[config.mk]
export PLATFORM = ihp-sg13g2
export DESIGN_NAME = load_store_unit
export DESIGN_NICKNAME = d
export VERILOG_FILES = /design/src/rtl/load_store_unit.sv
export SDC_FILE = /design/constraint.sdc
export NUM_CORES = 1
export LEC_CHECK = 0
export BUFFER_PORTS_ARGS = -buffer_cell sg13g2_buf_2
export CORE_ASPECT_RATIO = 0.8
export CORE_MARGIN = 17
export CORE_UTILIZATION = 52
export CTS_BUF_LIST = sg13g2_buf_8
export DETAILED_ROUTE_END_ITERATION = 10
export PLACE_DENSITY = 0.81
export SLEW_MARGIN = 20
export SYNTH_ARGS = -nofsm -noshare
export SYNTH_HDL_FRONTEND = slang
export SYNTH_SLANG_ARGS = --single-unit
[constraint.sdc]
create_clock -name clk -period 2.65 [get_ports clk]
set_clock_uncertainty 0.2 [all_clocks]
set_input_delay 0.1325 -clock clk [delete_from_list [all_inputs] [get_ports clk]]
set_output_delay 0.1325 -clock clk [all_outputs]
set_load 0.005 [all_outputs]
[src/rtl/load_store_unit.sv]
// Load/store unit: lane steering, load extension and a REQ handshake with watchdog.
// Define LSU_MISALIGN_TRAP_EN to trap misaligned half/word accesses without a bus request.
module load_store_unit #(
  parameter int TIMEOUT = 16,
  parameter int CNT_W   = 5
) (
  input  logic        clk,
  input  logic        reset,
  input  logic        ls_valid,
  input  logic        ls_we,
  input  logic [2:0]  funct3,
  input  logic [31:0] addr,
  input  logic [31:0] wdata,
  output logic [31:0] rdata,
  output logic        ls_stall,
  output logic        bus_err,
  output logic        misalign,
  output logic        mem_req,
  output logic        mem_we,
  output logic [3:0]  mem_be,
  output logic [31:0] mem_addr,
  output logic [31:0] mem_wdata,
  input  logic        mem_ready,
  input  logic [31:0] mem_rdata
);

  typedef enum logic [1:0] {IDLE, REQ, DONE} state_t;

  localparam logic [CNT_W-1:0] WD_LAST = CNT_W'(TIMEOUT - 1);

  state_t           state, state_nx;
  logic             we_q;
  logic [2:0]       f3_q;
  logic [1:0]       off_q;
  logic [CNT_W-1:0] wd;

  logic        st_byte, st_half;
  logic        ld_byte, ld_half;
  logic        bad_align;
  logic [3:0]  be_nx;
  logic [31:0] wdata_nx;
  logic [7:0]  lb;
  logic [15:0] lh;
  logic [31:0] load_ext;

  assign st_byte = funct3[1:0] == 2'b00;
  assign st_half = funct3[1:0] == 2'b01;
  assign ld_byte = f3_q[1:0] == 2'b00;
  assign ld_half = f3_q[1:0] == 2'b01;

`ifdef LSU_MISALIGN_TRAP_EN
  assign bad_align = (st_half & addr[0]) |
                     (~st_byte & ~st_half & (addr[1:0] != 2'b00));
`else
  assign bad_align = 1'b0;
`endif

  assign ls_stall = ls_valid && (state != DONE);
  assign mem_req  = state == REQ;
  assign mem_we   = (state == REQ) && we_q;

  always_comb begin
    be_nx    = 4'b1111;
    wdata_nx = wdata;
    unique case (1'b1)
      st_byte: begin
        be_nx    = 4'b0001 << addr[1:0];
        wdata_nx = {4{wdata[7:0]}};
      end
      st_half: begin
        be_nx    = addr[1] ? 4'b1100 : 4'b0011;
        wdata_nx = {2{wdata[15:0]}};
      end
      default: ;
    endcase
  end

  // Lanes come from the latched offset; funct3[2] selects zero-extension.
  always_comb begin
    lb       = mem_rdata[{off_q, 3'b000} +: 8];
    lh       = off_q[1] ? mem_rdata[31:16] : mem_rdata[15:0];
    load_ext = mem_rdata;
    unique case (1'b1)
      ld_byte: load_ext = {{24{~f3_q[2] & lb[7]}}, lb};
      ld_half: load_ext = {{16{~f3_q[2] & lh[15]}}, lh};
      default: ;
    endcase
  end

  always_comb begin
    state_nx = state;
    unique case (state)
      IDLE: if (ls_valid) state_nx = bad_align ? DONE : REQ;
      REQ:  if (mem_ready || wd == WD_LAST) state_nx = DONE;
      DONE: state_nx = IDLE;
      default: state_nx = IDLE;
    endcase
  end

  always_ff @(posedge clk or posedge reset) begin
    if (reset) begin
      state     <= IDLE;
      we_q      <= 1'b0;
      f3_q      <= 3'b000;
      off_q     <= 2'b00;
      wd        <= '0;
      rdata     <= 32'h0;
      bus_err   <= 1'b0;
      misalign  <= 1'b0;
      mem_be    <= 4'h0;
      mem_addr  <= 32'h0;
      mem_wdata <= 32'h0;
    end else begin
      state    <= state_nx;
      bus_err  <= 1'b0;
      misalign <= 1'b0;
      unique case (state)
        IDLE: if (ls_valid) begin
          we_q      <= ls_we;
          f3_q      <= funct3;
          off_q     <= addr[1:0];
          mem_addr  <= {addr[31:2], 2'b00};
          mem_be    <= ls_we ? be_nx : 4'b1111;
          mem_wdata <= wdata_nx;
          if (bad_align) begin
            misalign <= 1'b1;
            rdata    <= 32'h0;
          end
        end
        REQ: begin
          if (mem_ready) begin
            rdata <= we_q ? 32'h0 : load_ext;
            wd    <= '0;
          end else if (wd == WD_LAST) begin
            bus_err <= 1'b1;
            rdata   <= 32'h0;
            wd      <= '0;
          end else begin
            wd <= wd + 1'b1;
          end
        end
        default: ;
      endcase
    end
  end

endmodule

# After elaboration in Yosys (flattened, before gate mapping)
# Cells that the tools add are included.
[word_totals]
register_bits = 112
latchBits = 0
ram_bits = 0
mem_bits_ro = 0
input_bits = 104
output_inout_bits = 105
elab_cells = 50
memories = 0
[op_classes]
addsub = 1
mul = 0
div_mod_pow = 0
magnitude_cmp = 0
n_eq_ne = 7
shift = 2
n_mux = 17
n_bitwise = 3
n_reduce_logical = 10
[op_table]
columns = ["operator", "n"]
rows = [
  ["case mux 32 bit (2 select lines)", 2],
  ["2-to-1 mux 32 bit", 3],
  ["indexed part select 32 x 6 -> 8 bit", 1],
  ["2-to-1 mux 16 bit", 1],
  ["2-to-1 mux 5 bit", 2],
  ["2-to-1 mux 4 bit", 2],
  ["case mux 4 bit (2 select lines)", 1],
  ["== test 2 x 1 -> 1 bit, second input constant", 3],
  ["logical NOT 2 bit", 3],
  ["AND reduction 2 bit", 3],
  ["adder 5 x 1 -> 5 bit, second input constant", 1],
  ["== test 5 x 4 -> 1 bit, second input constant", 1],
  ["2-to-1 mux 2 bit", 2],
  ["inequality test 2 bit, second input constant", 2],
  ["case mux 2 bit (2 select lines)", 1],
  ["left shift 1 x 2 -> 4 bit, first input constant", 1],
  ["2-to-1 mux 1 bit", 3],
  ["bitwise AND 1 bit", 2],
  ["logical AND 1 bit", 2],
  ["inequality test 2 x 1 -> 1 bit, second input constant", 1],
  ["nonzero test 2 bit", 1],
  ["logical OR 1 bit", 1],
  ["inverter 1 bit", 1],
]

# Depth between registers and ports, before layout
# Gate-level depths: netlist of the first run.
[logic_depth]
depth_word = 5
depth_mapped = 7
mapped_depth_nobuf = 4

# Worst setup path after synthesis of the first run
# OpenSTA, ideal clock, no wires.
[synth_timing]
path_type = "reg-to-reg"
startpoint = "reg off_q[1]"
endpoint = "reg rdata[17]"
setup_ns = 0.126
t_arrival_ns = 0.826
t_required_ns = 2.324
path_slack_ns = 1.498
path_stages_with_launch = 8
path_buffers = 3
period_less_slack_ns = 1.152
path_cell_list = "dfrbpq_1 -> buf_8 -> mux2_1 -> and2_2 -> o21ai_1 -> buf_4 -> buf_8 -> nand3_1"
[synth_via]
elab_chain_cells = 5
word_cells_on_any_way = 7
classes_between = "shift: 1; mux: 4; bitwise: 2"
[synth_rtl]
columns = ["element", "line_no", "source"]
rows = [
  ["start, declared", "34", "logic [1:0] off_q;"],
  ["start signal, assigned", "121", "off_q <= addr[1:0];"],
  ["indexed part select 32 x 6 -> 8 bit or 2-to-1 mux 16 bit (tied branches)", "80, 81", ""],
  ["bitwise AND 1 bit (on tied branches)", "84, 85", ""],
  ["case mux 32 bit (2 select lines) (*)", "83", "unique case (1'b1)"],
  ["2-to-1 mux 32 bit (*)", "132", "rdata <= we_q ? 32'h0 : load_ext;"],
  ["2-to-1 mux 32 bit (*)", "131", "if (mem_ready) begin"],
  ["end signal, assigned", "132", ""],
  ["end, declared", "14", "output logic [31:0] rdata,"],
]
# Every way passes the cells marked *; elsewhere a longest branch is shown, timed or not.
# A chain may end at the register's enable or synchronous reset.

# Worst setup path after layout of the first run
[layout_timing]
startpoint = "reg state[0]"
endpoint = "reg mem_addr[13]"
[layout_via]
elab_chain_cells = 2
[layout_rtl]
columns = ["element", "line_no", "source"]
rows = [
  ["start, declared", "31", "state_t state, state_nx;"],
  ["start signal, assigned", "114", "state <= state_nx;"],
  ["logical NOT 2 bit", "117", "unique case (state)"],
  ["AND reduction 2 bit (no line)", "n/a", ""],
  ["end signal, assigned", "122", "mem_addr <= {addr[31:2], 2'b00};"],
  ["end, declared", "21", "output logic [31:0] mem_addr,"],
]
# No other way between the ends.

==> qor.csv, run 1 <==
metric,value,unit
status,"finished, violations left",
violations,max-fanout violations,
grtUsageTotal,11.4,%
antenna_found_initial,0,
ys_seq_elements,112,
grt_max_degree,17,
critPathLaunch,state[0],
grt_pass1_wl,38200,µm
grt_remaining_overflow,0,
yosys_warnings,1,
hpwl,18700,µm
min_path_type,input pin to register,
grt_pass1_vias,5251,
drv_fanout,1,
coreArea,0.0186,mm²
routedWlPerCell,29.7,µm
setup_viol,0,
slew_headroom,83.6,%
die_w,188,µm
first_pass_iters,4,
start_util,53.2,%
cts_buffers,17,
swShare,24.7,%
tapCellCount,0,
tns,0,ns
critPathCaptureType,register,
finalHoldViolations,0,
synthesis.area,0.00988,mm²
slowest_delay,0.32,ns
rsz0062_at_grt,no,
critPathSlowestCell,nor3_1,
p_clk_share,13.6,%
combPwrFrac,29.5,%
vias,5077,
cts.sink_count,112,
worst_slack,0.964,ns
tightest_slew,0.412,ns
areaGrowthSynthToFinish,37.8,%
final_nets,967,
n_antenna_cell,0,
layout-drive-gt1-share,28.0,%
clk_latency,0.23,ns
cts_setup_buffers,0,
rows,32,
ys_seq_area_share,55.5,%
tritoncts,built,
cp-start-kind,register,
hold_start,mem_rdata[8],
route.final.wire_length,25500,µm
post-place-ws,0.963,ns
p_per_area,459,mW/mm²
ys_types,33,
root_buffer,buf_8,
fin_crit,1.69,ns
htreeDepth,4,
p_sw,1.55,mW
die-area,0.0296,mm²
io_buffers,205,
drc,0,
final_cell_count_no_fill,861,
dieHeight,157,µm
path_cells,nor3_1 > buf_1 > buf_2 > buf_1 > mux2_1,
peakVddDrop,7.86,mV
place_inst,755,
place_congestion,0.605,
max_cap_violations,0,
ioPinCount,209,
p_leak,438,nW
syn_avg_cell_area,18.8,µm²
slew_violations,0,
fmaxAchievable,593,MHz
ant_nets,0,
internal-power,4.71,mW
syn_inst,527,
path_common_cell,buf_1,
crit_required,2.56,ns
fin_crit_sh,63.6,%
path_max_fanout,8,
worstSetupPathType,register to register,
arrival,1.59,ns
viasPerCell,5.90,
rr_startpoint,state[0],
clock_path_buffers,2,
seq_power_share,56.9,%
clk_pin_slew,0.03,ns
drt_iter0_drc,345,
-- worst max-delay path, delay by kind of cell (launching register included) --
family,cells,cell delay (ns)
buffers and inverters,3,0.63
and+or+nand+nor,1,0.32
muxes,1,0.22
DFF,1,0.19
-- cell families after synthesis --
group	synth area share (%)
buffers and inverters	5.34
AND/OR/NAND/NOR	15.3
multiplexers	11.0
other	0.0734
flip-flops	55.5
AO/OA/AOI/OAI	12.7
-- routing by layer --
layer / part of all wire (%) / GRT usage [%] / wire length [µm]
Metal2: 53 / 29.5 / 13600
Metal3: 43 / 17.4 / 11100
Metal4: 3.5 / 0.457 / 895
Metal5: 0 / 0 / 0
-- power groups by stage --
stage	Combinational (mW)	Clock, mW	Sequential, mW
4_1_cts	1.82	0.862	3.55
5_1_grt	2.00	0.924	3.62
3_3_place_gp	1.68	0	3.55
2_1_floorplan	1.01	0	3.50
3_5_place_dp	1.74	0	3.57
6_report	1.84	0.852	3.56
-- synthesized netlist by cell type, drive strengths merged --
| cell | instances | area [µm²] |
|---|---|---|
| nor2b | 29 | 267 |
| and4 | 1 | 14.5 |
| a21o | 9 | 114 |
| nand2b | 10 | 102 |
| dfrbpq | 112 | 5490 |
| and2 | 5 | 47.2 |
| a221oi | 1 | 14.5 |
| mux2 | 60 | 1090 |
| inv | 9 | 50.8 |
| nand3b | 4 | 50.8 |
| o21ai | 74 | 671 |
| a21oi | 50 | 459 |
| and3 | 6 | 76.2 |
| tielo | 1 | 7.26 |
| nor4 | 2 | 21.8 |
| nor3 | 8 | 79.8 |
| nor2 | 20 | 149 |
| or2 | 2 | 18.1 |
| nand4 | 1 | 10.9 |
| nand2 | 36 | 298 |
| nand3 | 42 | 381 |
| buf | 45 | 477 |
-- metrics by stage --
| stage | instance area (µm²) | util [%] | hold slack (ns) | total power, mW |
|---|---|---|---|---|
| CTS | 13600 | 73.3 | 0.000927 | 6.24 |
| global route | 13600 | 73.3 | 0.00929 | 6.54 |
| floorplan | 9900 | - | 0.0281 | 4.51 |
| global placement | 11800 | 63.3 | 0.0873 | 5.23 |
| finish | 13600 | 73.3 | 0.0130 | 6.25 |
| detailed placement | 11800 | 63.3 | 0.0900 | 5.31 |
-- timing repair --
item	in CTS	in global routing
endpoints found under the hold margin	87	0
resized for setup	0	0
hold buffers	89	0
-- cell usage in the layout, fill, tap and decap left out, types with 2 or more instances in the layout --
cell type / instances
a21o_1: 9
a21oi_1: 49
and2_1: 4
and3_1: 6
buf_1: 65
buf_2: 206
buf_8: 17
dfrbpq_1: 112
dlygate4sd3_1: 89
inv_1: 8
mux2_1: 60
nand2_1: 26
nand2_2: 10
nand2b_1: 8
nand2b_2: 2
nand3_1: 42
nand3b_1: 4
nor2_1: 19
nor2b_1: 28
nor3_1: 7
nor4_1: 2
o21ai_1: 74
or2_1: 2
tielo: 3
-- area by class of cell --
class	instances	area, µm²
clock buffer	17	401
fill	756	4960
inverter	9	50.8
multi-input combinational	360	3860
sequential	112	5490
tie	3	21.8
timing repair buffer	360	3790
-- path summary, 6_finish.rpt --
path | endpoint | slack [ns] | depth (start not counted)
worst max-delay path | mem_addr[13] | 0.96 | 5
worst min-delay path | rdata[8] | 0.01 | 4
worst max register to register | mem_addr[13] | 0.96 | 5
worst min register to register | mem_wdata[13] | 0.10 | 2
max in group asynchronous | mem_addr[12] | 1.52 | 5
min in group asynchronous | mem_be[2] | 0.13 | 3
-- flip-flops by register name (all words and copies together), names as in the netlist --
signal,count
mem_addr,30
wd,5
we_q,1
mem_be,4
state,2
bus_err,1
mem_wdata,32
rdata,32
f3_q,3
off_q,2
Note: power is estimated with default switching activity, not from simulation.
==> inputs of run 2 (changes only) <==
==> constraint.sdc (replaced) <==
create_clock -name clk -period 1.62 [get_ports clk]
set_clock_uncertainty 0.2 [all_clocks]
set_input_delay 0.081 -clock clk [delete_from_list [all_inputs] [get_ports clk]]
set_output_delay 0.081 -clock clk [all_outputs]
set_load 0.005 [all_outputs]
==> qor.csv, run 2 (synthesis results as in run 1) <==
metric,value,unit
status,"finished, violations left",
violations,max-fanout violations,
dieHeight,157,µm
cts_buffers,17,
drt_iter0_drc,513,
n_antenna_cell,0,
place_inst,763,
critPathLaunch,funct3[1],
slowest_delay,0.38,ns
die-area,0.0296,mm²
fin_crit,1.57,ns
cp_num_buf_inv,4,
grt_pass1_vias,5517,
post-place-ws,0.200,ns
wl_metal3,11400,µm
htreeDepth,4,
tapCellCount,0,
critPathSlowestCell,dlygate4sd3_1,
critPathCaptureType,register,
arrival,1.49,ns
whs,0.0203,ns
coreArea,0.0186,mm²
vias,5475,
die_w,188,µm
io_buffers,205,
place_congestion,0.613,
peakVddDrop,11.9,mV
hpwl,18800,µm
hold_start,mem_rdata[11],
setup_viol,0,
slew_headroom,84.2,%
first_pass_iters,5,
fmaxAchievable,635,MHz
clk_latency,0.23,ns
root_buffer,buf_8,
antenna_found_initial,0,
wl_metal2,13900,µm
clk_pin_slew,0.03,ns
rr_startpoint,f3_q[1],
path_common_cell,dlygate4sd3_1,
grt_max_degree,17,
metal4_length,1300,µm
grt_pass1_wl,40300,µm
crit_required,1.53,ns
slew_violations,0,
most-common-layout-cells,"218 x buf_2, 110 x dfrbpq_1, 109 x dlygate4sd3_1",
fin_crit_sh,97.1,%
routedWlPerCell,30.0,µm
layout-drive-gt1-share,29.1,%
p_per_area,737,mW/mm²
grtUsageTotal,12.0,%
drc,0,
worstSetupPathType,input pin to register,
final_cell_count_no_fill,889,
route.final.wire_length,26700,µm
holdPathEnd,rdata[11],
min_path_type,input pin to register,
multiInputGateArea,0.00387,mm²
cp_top_family,buffers and inverters,
cp-start-kind,input pin,
ioPinCount,209,
n_fill_cell,734,
reg2reg_slack,0.10,ns
tns,0,ns
start_util,53.2,%
finalHoldViolations,0,
max_cap_violations,0,
tightest_slew,0.396,ns
maxUsedRoutingLayer,Metal5,
p_leak,418,nW
rows,32,
cts.sink_count,112,
final_nets,995,
worstRegToRegCells,6,
worst_slack,0.0462,ns
tritoncts,built,
path_cells,dlygate4sd3_1 > buf_2 > nand2_1 > dlygate4sd3_1 > o21ai_1 > dlygate4sd3_1 > mux2_1,
hold-path-cell-count,4,
path_max_fanout,6,
final_common_cell,buf_2,
areaGrowthSynthToFinish,42.2,%
drv_fanout,1,
reg.largest.list,"mem_wdata x32, rdata x32, mem_addr x30",
seqCellArea,0.00549,mm²
ant_nets,0,
clock_path_buffers,2,
grt_remaining_overflow,0,
r2r-end,rdata[7],
viasPerCell,6.16,
rsz0062_at_grt,no,
==> run 2: per-stage QoR <==
step	power, mW	utilization, %	area [µm²]
2_1_floorplan	7.36	-	9900
3_3_place_gp	8.60	63.8	11900
3_5_place_dp	8.71	63.8	11900
4_1_cts	10.3	75.5	14000
5_1_grt	10.8	75.7	14100
6_report	10.4	75.7	14100
==> run 2: how the worst max path moves through the flow <==
stage / end / depth (start not counted)
floorplan: bus_err / 1
global placement: rdata[16] / 5
detailed placement: mem_wdata[16] / 6
CTS: rdata[7] / 6
global route: rdata[7] / 6
finish: mem_wdata[31] / 7
==> run 2: tightest hold or removal path, stage by stage <==
cell     delay [ns]
buf_2          0.08
o21ai_1        0.05
a21o_1         0.11
nand3_1        0.09
==> run 2: per-layer routing <==
metal	GRT usage, %	up-vias
Metal5	0	-
Metal3	17.9	252
Metal4	0.504	8
Metal2	31.8	2577
Metal1	-	2638
==> run 2: where the power goes <==
part	internal [mW]	switching, mW
clock	0.765	0.623
combinational	1.69	1.45
sequential	5.33	0.504
total	7.78	2.58
==> run 2: layout make-up <==
class / count / share of cell area [%]
flip-flops and latches: 112 / 39.1
repair buffers: 388 / 30.1
multi-input cells: 360 / 27.5
clock buffers: 17 / 2.85
inverters: 9 / 0.374
tie cells: 3 / 0.155
==> run 2: what timing repair did <==
item | 4_1_cts | 5_1_grt
endpoints found under the setup margin | 0 | 4
endpoints found under the hold margin | 103 | 0
setup buffers | 0 | 0
resized for setup | 0 | 10
hold buffers | 109 | 0
==> inputs of run 3 (changes only) <==
--- a/config.mk
+++ b/config.mk
@@ -6,11 +6,14 @@
 export NUM_CORES = 1
 export LEC_CHECK = 0
 export BUFFER_PORTS_ARGS = -buffer_cell sg13g2_buf_2
+export CELL_PAD_IN_SITES_DETAIL_PLACEMENT = 0
+export CELL_PAD_IN_SITES_GLOBAL_PLACEMENT = 1
 export CORE_ASPECT_RATIO = 0.8
 export CORE_MARGIN = 17
-export CORE_UTILIZATION = 52
+export CORE_UTILIZATION = 41
 export CTS_BUF_LIST = sg13g2_buf_8
 export DETAILED_ROUTE_END_ITERATION = 10
+export GPL_ROUTABILITY_DRIVEN = 1
 export PLACE_DENSITY = 0.81
 export SLEW_MARGIN = 20
 export SYNTH_ARGS = -nofsm -noshare
==> qor.csv, run 3 (synthesis results as in run 1) <==
metric,value,unit
die-area,0.0359,mm²
crit_required,1.52,ns
hold-path-cell-count,5,
finalHoldViolations,0,
violations,max-fanout violations,
drt_iter0_drc,211,
cts_buffers,17,
ant_nets,0,
vias,5149,
post-place-ws,0.226,ns
cp-start-kind,register,
ioPinCount,209,
p_clk_share,13.5,%
fin_crit,1.43,ns
grt_max_degree,17,
rows,36,
final_common_cell,buf_2,
htreeDepth,4,
clock_path_buffers,2,
tightest_slew,0.404,ns
reg.largest.list,"mem_wdata x32, rdata x32, mem_addr x30",
p_per_area,735,mW/mm²
route.final.wire_length,26100,µm
root_buffer,buf_8,
io_buffers,205,
internal-power,7.75,mW
status,"finished, violations left",
clk_pin_slew,0.03,ns
routedWlPerCell,29.5,µm
worst_slack,0.187,ns
fin_crit_sh,88.4,%
cts.sink_count,112,
rsz0062_at_grt,no,
grtUsageTotal,9.63,%
clk_latency,0.23,ns
areaGrowthSynthToFinish,41.6,%
hpwl,19600,µm
grt_pass1_vias,5476,
tns,0,ns
worstRegToRegCells,6,
p_leak,722,nW
power,10.3,mW
whs,0.0373,ns
arrival,1.34,ns
drc,0,
cts_resized,0,
min_path_type,input pin to register,
critPathCaptureType,register,
slew_headroom,83.9,%
dieHeight,173,µm
most-common-layout-cells,"215 x buf_2, 112 x dfrbpq_1, 106 x dlygate4sd3_1",
fmaxAchievable,698,MHz
final_nets,991,
worstSetupPathType,register to register,
coreArea,0.0236,mm²
slew_violations,0,
viasPerCell,5.82,
tritoncts,built,
first_pass_iters,4,
combPwrFrac,29.8,%
max_cap_violations,0,
grt_remaining_overflow,0,
drv_fanout,1,
peakVddDrop,17.7,mV
start_util,41.9,%
tapCellCount,0,
p_sw,2.54,mW
seq_power_share,56.7,%
place_congestion,0.594,
n_antenna_cell,0,
antenna_found_initial,0,
path_max_fanout,7,
final_core_util,59.4,%
die_w,208,µm
grt_pass1_wl,39700,µm
swShare,24.7,%
layout-drive-gt1-share,28.6,%
setup_viol,0,
run 3: per-stage QoR:
stage | instances | area (µm²)
after global routing | 885 | 14000
after floorplan | 529 | 9900
after global placement | 762 | 11900
final | 885 | 14000
after CTS | 885 | 14000
after detailed placement | 762 | 11900
run 3: area by class of cell:
cell class                 count  area [µm²]
sequential                   112        5490
fill                        1186        9580
tie                            3        21.8
clock buffer                  17         401
timing repair buffer         384        4170
inverter                       9        52.6
multi-input combinational    360        3860
run 3: repair_timing:
action	CTS	global route
setup endpoints to repair	0	0
setup buffers	0	0
hold buffers	106	0
endpoints found under the hold margin	110	0
run 3: worst paths after layout:
kind / slack [ns] / to / from
max: 0.19 / rdata[14] / off_q[1]
min in group asynchronous: 0.30 / mem_addr[23] / reset
max in group asynchronous: 0.45 / mem_addr[13] / reset
max reg2reg: 0.19 / rdata[14] / off_q[1]
min: 0.04 / mem_addr[10] / ls_valid
min reg2reg: 0.11 / bus_err / wd[4]
run 3: power by group through the flow:
stage	Clock [mW]	Sequential (mW)	Combinational, mW
floorplan	0	5.71	1.66
global placement	0	5.83	2.84
detailed placement	0	5.85	2.91
CTS	1.43	5.84	3.06
global route	1.51	5.93	3.36
finish	1.38	5.83	3.07
run 3: routing by layer:
metal	vias to the layer above	track usage, %	wire [µm]
Metal1	2628	-	-
Metal2	2391	22.5	13500
Metal3	130	16.4	12000
Metal4	0	0.0959	567
Metal5	-	0	0
run 3: critical path: stages (launching register included):
cell and delay (ns):
dfrbpq_1 0.26, buf_1 0.13, nor2b_1 0.25, buf_1 0.18, nand3_1 0.11, a21o_1 0.13
nand3_1 0.04
